==> src/rtl/node_tbl_pkg.sv <==
// Shared parameters, word offsets and FSM encoding for the neighbour table writer.
package node_tbl_pkg;

    localparam int NUM_ENTRIES = 8;
    localparam int ENTRY_WORDS = 4;
    localparam int WORD_WIDTH  = 16;
    localparam int INDEX_WIDTH = 6;
    localparam int ENTRY_BYTES = 8;

    localparam int ID_OFS     = 0;
    localparam int ENERGY_OFS = 2;
    localparam int HOP_OFS    = 4;
    localparam int Q_OFS      = 6;

    localparam int SLOT_WIDTH = $clog2(NUM_ENTRIES);
    localparam int CNT_WIDTH  = $clog2(ENTRY_WORDS);
    localparam int OCC_WIDTH  = $clog2(NUM_ENTRIES + 1);

    typedef enum logic [2:0] {
        ST_IDLE,
        ST_SCAN,
        ST_WRITE,
        ST_DONE,
        ST_DROP
    } tbl_state_t;

    // Byte index of word wsel inside entry slot; never exceeds 62, so index+1 cannot wrap.
    function automatic logic [INDEX_WIDTH-1:0] entry_index(input logic [SLOT_WIDTH-1:0] slot,
                                                            input logic [CNT_WIDTH-1:0]  wsel);
        return (INDEX_WIDTH'(slot) * INDEX_WIDTH'(ENTRY_BYTES)) + (INDEX_WIDTH'(wsel) << 1);
    endfunction

endpackage

==> src/rtl/neighbor_table_writer.sv <==
// Receives 4-word neighbour packets, searches the 8-entry table in the node bank and
// overwrites the matching entry or fills the first free one; drops when the table is full.
//
// state    | meaning
// ST_IDLE  | ready, buffering packet words 0..3
// ST_SCAN  | reading entry IDs s=0..7, looking for a hit or first free slot
// ST_WRITE | writing buffered words w=0..3 into the chosen slot
// ST_DONE  | one-cycle update report
// ST_DROP  | one-cycle discard report
module neighbor_table_writer
    import node_tbl_pkg::*;
(
    input  logic                   clk,
    input  logic                   nrst,
    input  logic                   pkt_valid,
    output logic                   pkt_ready,
    input  logic [WORD_WIDTH-1:0]  pkt_data,
    output logic                   mem_wr_en,
    output logic [INDEX_WIDTH-1:0] mem_index,
    output logic [WORD_WIDTH-1:0]  mem_wdata,
    input  logic [WORD_WIDTH-1:0]  mem_rdata,
    output logic                   upd_done,
    output logic                   upd_hit,
    output logic [SLOT_WIDTH-1:0]  upd_slot,
    output logic                   upd_drop,
    output logic                   table_full
);

    tbl_state_t state_q, state_d;

    logic [WORD_WIDTH-1:0]  buf_q [ENTRY_WORDS];
    logic [CNT_WIDTH-1:0]   cnt_q;
    logic [SLOT_WIDTH-1:0]  scan_q;
    logic [CNT_WIDTH-1:0]   wcnt_q;
    logic [SLOT_WIDTH-1:0]  slot_q;
    logic                   hit_q;
    logic                   free_found_q;
    logic [SLOT_WIDTH-1:0]  free_slot_q;
    logic [OCC_WIDTH-1:0]   occ_q;
    logic                   full_q;

    logic                   accept;
    logic                   scan_hit;
    logic                   scan_free;
    logic                   scan_last;
    logic                   ready_c;
    logic                   wr_en_c;
    logic [INDEX_WIDTH-1:0] index_c;
    logic [WORD_WIDTH-1:0]  wdata_c;
    logic                   done_c;
    logic                   drop_c;

    assign accept    = pkt_valid && (state_q == ST_IDLE);
    assign scan_hit  = (mem_rdata == buf_q[0]);
    assign scan_free = (mem_rdata == '0);
    assign scan_last = (scan_q == SLOT_WIDTH'(NUM_ENTRIES - 1));

    always_comb begin
        state_d = state_q;
        ready_c = 1'b0;
        wr_en_c = 1'b0;
        index_c = '0;
        wdata_c = '0;
        done_c  = 1'b0;
        drop_c  = 1'b0;
        case (state_q)
            ST_IDLE: begin
                ready_c = 1'b1;
                if (accept && (cnt_q == CNT_WIDTH'(ENTRY_WORDS - 1)))
                    state_d = (buf_q[0] == '0) ? ST_DROP : ST_SCAN;
            end
            ST_SCAN: begin
                index_c = entry_index(scan_q, CNT_WIDTH'(ID_OFS / 2));
                if (scan_hit)
                    state_d = ST_WRITE;
                else if (scan_last)
                    state_d = (free_found_q || scan_free) ? ST_WRITE : ST_DROP;
            end
            ST_WRITE: begin
                wr_en_c = 1'b1;
                index_c = entry_index(slot_q, wcnt_q);
                wdata_c = buf_q[wcnt_q];
                if (wcnt_q == CNT_WIDTH'(ENTRY_WORDS - 1))
                    state_d = ST_DONE;
            end
            ST_DONE: begin
                done_c  = 1'b1;
                state_d = ST_IDLE;
            end
            ST_DROP: begin
                drop_c  = 1'b1;
                state_d = ST_IDLE;
            end
            default: state_d = ST_IDLE;
        endcase
    end

    // Packet buffer carries no reset; it is always refilled before being used.
    always_ff @(posedge clk) begin
        if (accept)
            buf_q[cnt_q] <= pkt_data;
    end

    always_ff @(posedge clk) begin
        if (!nrst) begin
            state_q      <= ST_IDLE;
            cnt_q        <= '0;
            scan_q       <= '0;
            wcnt_q       <= '0;
            slot_q       <= '0;
            hit_q        <= 1'b0;
            free_found_q <= 1'b0;
            free_slot_q  <= '0;
            occ_q        <= '0;
            full_q       <= 1'b0;
        end else begin
            state_q <= state_d;
            full_q  <= (occ_q == OCC_WIDTH'(NUM_ENTRIES));
            case (state_q)
                ST_IDLE: begin
                    if (accept)
                        cnt_q <= cnt_q + 1'b1;
                    scan_q       <= '0;
                    wcnt_q       <= '0;
                    hit_q        <= 1'b0;
                    free_found_q <= 1'b0;
                end
                ST_SCAN: begin
                    scan_q <= scan_q + 1'b1;
                    if (scan_hit) begin
                        slot_q <= scan_q;
                        hit_q  <= 1'b1;
                    end else begin
                        if (scan_free && !free_found_q) begin
                            free_found_q <= 1'b1;
                            free_slot_q  <= scan_q;
                        end
                        if (scan_last)
                            slot_q <= free_found_q ? free_slot_q : scan_q;
                    end
                end
                ST_WRITE: begin
                    wcnt_q <= wcnt_q + 1'b1;
                    if ((wcnt_q == CNT_WIDTH'(ENTRY_WORDS - 1)) && !hit_q &&
                        (occ_q != OCC_WIDTH'(NUM_ENTRIES)))
                        occ_q <= occ_q + 1'b1;
                end
                default: ;
            endcase
        end
    end

    // Every output is forced low while reset is held, even before the state register clears.
    assign pkt_ready  = nrst & ready_c;
    assign mem_wr_en  = nrst & wr_en_c;
    assign mem_index  = nrst ? index_c : '0;
    assign mem_wdata  = nrst ? wdata_c : '0;
    assign upd_done   = nrst & done_c;
    assign upd_hit    = nrst & done_c & hit_q;
    assign upd_slot   = (nrst && done_c) ? slot_q : '0;
    assign upd_drop   = nrst & drop_c;
    assign table_full = nrst & full_q;

endmodule

==> config.mk <==
export PLATFORM = ihp-sg13g2
export DESIGN_NAME = neighbor_table_writer
export DESIGN_NICKNAME = d
export VERILOG_FILES = /design/src/rtl/node_tbl_pkg.sv /design/src/rtl/neighbor_table_writer.sv
export SDC_FILE = /design/constraint.sdc
export NUM_CORES = 1
export LEC_CHECK = 0
export ABC_AREA = 1
export BUFFER_PORTS_ARGS = -buffer_cell sg13g2_buf_2
export CAP_MARGIN = 20
export CORE_ASPECT_RATIO = 1.4
export CORE_MARGIN = 20
export CORE_UTILIZATION = 35
export CTS_CLUSTER_DIAMETER = 50
export DETAILED_ROUTE_END_ITERATION = 7
export SLEW_MARGIN = 20
export SYNTH_ARGS = -nofsm -noshare
export SYNTH_HDL_FRONTEND = slang
export SYNTH_SLANG_ARGS = --single-unit
==> constraint.sdc <==
create_clock -name clk -period 1.25 [get_ports clk]
set_input_delay 0.25 -clock clk [delete_from_list [all_inputs] [get_ports clk]]
set_output_delay 0.25 -clock clk [all_outputs]
set_load 0.01 [all_outputs]
Word-level counts from Yosys, hierarchy flattened
Memories as Yosys holds them, arrays and structs flattened. A register that Yosys moved wholly into a read port is not among the register bits.
Cells that the tools add are included.
Word-level totals
  flip-flop bits (word level): 23
  memory bits (writable): 64
  bits of input ports: 35
  output and inout port bits: 31
  logic and storage cells: 91
  memories kept: 1
Memory list
  buf_q: words 4, width 16, read ports 2, clocked after Yosys merged registers in 1, write ports 1, RTL line neighbor_table_writer.sv:31  | logic [WORD_WIDTH-1:0] buf_q [ENTRY_WORDS];
Operators by class
  $add $sub $neg: 5
  equality and inequality tests: 16
  multiplexer cells: 30
  bitwise logic cells: 7
  reductions and logical operators: 22
Operators with widths (count)
  $logic_not A16 Y1: 2
  $mux W16: 2
  $mux W3: 10
  $eq A16 B16 Y1: 1
  $pmux W6 S2: 1
  $mux W1: 9
  $pmux W3 S3: 1
  $reduce_and A3 Y1: 3
  $ne A2 B2 Y1 const B: 4
  $reduce_and A2 Y1: 4
  $add A6 B3 Y6: 1
  $and A1 B1 Y1: 6
  $eq A3 B2 Y1 const B: 2
  $eq A3 B3 Y1 const B: 2
  $logic_and A1 B1 Y1: 6
  $mux W6: 1
  $pmux W3 S2: 1
  $reduce_bool A2 Y1: 3
  $add A2 B1 Y2 const B: 2
  $add A4 B1 Y4 const B: 1
  $eq A2 B2 Y1 const B: 2
  $eq A4 B4 Y1 const B: 1
  $mux W2: 2
  $ne A4 B4 Y1 const B: 1
  10 further kinds: 12

Longest topological paths before layout
  word-level depth: 6
  depth in mapped cells: 13
  depth with buffers taken out: 13

Least setup slack after synthesis
No wires, ideal clock.
  path type: input to output
  start: input port nrst
  end: output port mem_index[4]
  arrival time: 926 ps
  required time: 1000 ps
  setup slack: 74 ps
  cell stages on the path: 6
  buffers on the path: 2
  path through: buf_1 inv_1 nor2_1 inv_1 buf_1 o21ai_1
On the way
  word-level cells in the longest chain between the ends: 1
RTL lines
  from (decl): RTL line neighbor_table_writer.sv:14  | input logic nrst,
  $mux W6: RTL line neighbor_table_writer.sv:156  | assign mem_index = nrst ? index_c : '0;
  to (decl): RTL line neighbor_table_writer.sv:19  | output logic [INDEX_WIDTH-1:0] mem_index,
Every way passes these cells.

Worst setup path after layout
  start: register state_q[2]
  end: output port mem_index[5]
On the way
  word-level cells in the longest chain between the ends: 3
  elaborated cells between the ends (all ways): 4
  those cells by class: eq/ne (2); mux (2)
RTL lines
  from (decl): RTL line neighbor_table_writer.sv:29  | tbl_state_t state_q, state_d;
  from (signal assigned): RTL line neighbor_table_writer.sv:117  | state_q <= state_d;
  $eq A3 B2 Y1 or $eq A3 B1 Y1 (tied branches): RTL line neighbor_table_writer.sv:66  | case (state_q)
  $pmux W6 S2 *: RTL line neighbor_table_writer.sv:66
  $mux W6 *: RTL line neighbor_table_writer.sv:156
Every way passes the cells marked *; elsewhere a longest branch is shown, timed or not.

==> flow_summary.json <==
{
  "run_status": "complete, but fails checks",
  "violations": "fanout limit, setup timing",
  "start_util_pct": 36.3,
  "routabilityCongestion": 0.476,
  "fmax_mhz": 754,
  "clockBufferDepth": 2,
  "ant_nets": 0,
  "ios": 66,
  "rsz0062_at_grt": "true",
  "totalWireLength_mm": 18.8,
  "layout_common_cells": "92 x o21ai_1, 92 x nand2_1, 89 x tiehi, 83 x dfrbpq_1, 74 x buf_2",
  "core.rowCount": 47,
  "ys_ff_latch": 89,
  "antenna_found_initial": 0,
  "netlist_area_sq_um": 8430,
  "die_y_microns": 224,
  "cts_tree": "done",
  "grt_pass1_wl_mm": 27.8,
  "hold_depth": 3,
  "design_area_sq_um": 11800,
  "period_share_pct": 106,
  "crit_top_cell": "nor2_2",
  "start_kind": "register",
  "finalSetupViolations": 24,
  "skew_ps": 5.54,
  "cp-end-kind": "output pin",
  "reg2reg_from": "state_q[2]",
  "p_leak_nw": 784,
  "insertion_delay_ps": 300,
  "reg2reg_depth": 12,
  "dp_hpwl_mm": 14.6,
  "drv_fanout": 1,
  "cp.arrival_ps": 1080,
  "clk_pin_slew_ps": 30,
  "finalPower_mw": 11.5,
  "r2r_setup_slack_ps": -30,
  "drt_iter0_drc": 212,
  "slowest_delay_ps": 190,
  "min_period_ps": 1330,
  "hold_viol": 0,
  "final_nets": 859,
  "nWellTaps": 0,
  "place_ws_ps": -47.3,
  "ir_drop_mv": 18.2,
  "max-cap-violations": 0,
  "clkSinkCount": 89,
  "grt_pass1_vias": 4217,
  "coreArea_sq_um": 23200,
  "firstDrtPassIters": 4,
  "worst_ep_required_time_ps": 1000,
  "power.density_nw_per_um2": 977,
  "grt_usage_pct": 6.51,
  "die_area_sq_um": 38300,
  "chipWidth_microns": 171,
  "cp_max_fo": 4,
  "holdPathEnd": "occ_q[3]",
  "synthCells": 585,
  "syn_to_final_growth_pct": 39.6,
  "clockRootBuffer": "buf_8",
  "grt_max_degree": 17,
  "n_antenna_cell": 0,
  "final_layout_size_suffix_gt1_share_pct": 23.5,
  "vias_per_cell": 5.29,
  "cts_buffers": 17,
  "n_fill_cell": 1377,
  "layoutNonFillerInstCount": 829,
  "tightest_slew_ps": 177,
  "post_dp_cell_area_sq_um": 10000,
  "drc": 0,
  "syn_avg_cell_area_sq_um": 14.4,
  "crit_buf_inv": 3,
  "critical_path.top_delay_family": "buffers and inverters",
  "ys_seq_area_share_pct": 51.7,
  "holdBufCountCts": 0,
  "routedWlPerCell_microns": 22.6,
  "dp.cells": 783,
  "port_buffers": 64,
  "fin_util_pct": 50.7,
  "min-delay-start": "nrst",
  "fin_ws_ps": -75.4,
  "hp-class": "in2reg",
  "ys.warnings.count": 1,
  "worstPathCellList": "nor2_2 > nand2_2 > nor2_2 > inv_4 > buf_8 > o21ai_1 > buf_2",
  "crit_type": "reg2out",
  "synth_cell_types": 26,
  "via_count": 4387,
  "htree_levels": 4,
  "slew_headroom_pct": 92.9,
  "gr-total-overflow": 0,
  "r2r_end": "state_q[1]",
  "drv_slew": 0,
  "slowest_stage": "dfrbpq_2"
}
## stage by stage
stage	hold WS, ps	TNS [ps]
finish	157	-1150
global route	143	-4240
CTS	147	-1680
detailed placement	280	-167
global placement	275	-140
floorplan	263	0
## repair_timing
item	4_1_cts	5_1_grt
setup endpoints to repair	27	97
gates resized for setup	58	75
setup buffers	12	13
pin swaps	7	20
## routing by layer
metal   GRT usage (%)  wire length, microns  vias to the layer above
Metal1              -                     -                     2366
Metal2           18.3                 11400                     1903
Metal3           8.41                  6540                      115
Metal4          0.359                   807                        3
Metal5              0                    12                        -
## logic make-up after synthesis
family                 count (synthesis)  synth area share, %
buffers and inverters                102                 7.54
flip-flops                            89                 51.7
XOR/XNOR                              14                 2.41
AO/OA/AOI/OAI                        149                 16.2
other                                  2                0.172
AND/OR/NAND/NOR                      229                 22.0
## worst max path at each step
stage | cells past startpoint | startpoint | end | slack (ps)
after floorplan | 6 | nrst | mem_index[4] | 70
after global placement | 9 | mem_rdata[8] | free_slot_q[2] | -40
after detailed placement | 10 | mem_rdata[3] | free_slot_q[1] | -50
after CTS | 8 | state_q[2] | mem_index[3] | -100
after global routing | 7 | state_q[2] | mem_index[4] | -170
final | 7 | state_q[2] | mem_index[5] | -80
## final cells by class
| type | count | area, sq um | area share (%) |
|---|---|---|---|
| flip-flops and latches | 89 | 4370 | 37.2 |
| multi-input cells | 392 | 3640 | 30.9 |
| repair buffers | 163 | 1880 | 16.0 |
| clock buffers | 17 | 749 | 6.37 |
| tie cells | 90 | 653 | 5.55 |
| inverters | 71 | 430 | 3.66 |
| clock inverters | 7 | 38.1 | 0.324 |
## flip-flops by register name, indices dropped and copies added (netlist names), named ones only
| register | count |
|---|---|
| cnt_q | 2 |
| occ_q | 4 |
| full_q | 1 |
| wcnt_q | 2 |
| free_found_q | 1 |
| scan_q | 3 |
| free_slot_q | 3 |
| hit_q | 1 |
| slot_q | 3 |
| state_q | 3 |
| buf_q | 64 |
## cell usage after synthesis (all sizes together)
cell type  number  area share, %
and2            1           0.11
nand3          27            2.9
nor2b           4           0.43
nand2b         30            3.2
tielo           1          0.086
inv            71            4.6
nor4            8            1.0
nand2         111            9.8
or2             1           0.11
xnor2           9            1.6
a21oi          54            5.9
buf            31            2.9
dfrbpq         89             52
nand4           2           0.26
a22oi           3           0.39
nor3            6           0.65
nor2           39            3.5
o21ai          92            9.9
tiehi           1          0.086
xor2            5           0.86
## report_power, final
| group | internal (mW) | switching, mW |
|---|---|---|
| Combinational | 1.35 | 1.60 |
| Clock | 1.93 | 0.889 |
| Sequential | 5.29 | 0.436 |
## worst reg2reg max path, stage by stage, from the launching register on
cell,delay (ps)
dfrbpq_2,190
nor2_2,90
buf_1,90
inv_2,30
nor2_2,50
buf_2,80
nand2_2,70
nor2_2,110
nand2_2,100
a21oi_2,130
nand2_2,100
nor2b_1,80
a21oi_1,70
(Power assumes the default switching activity.)
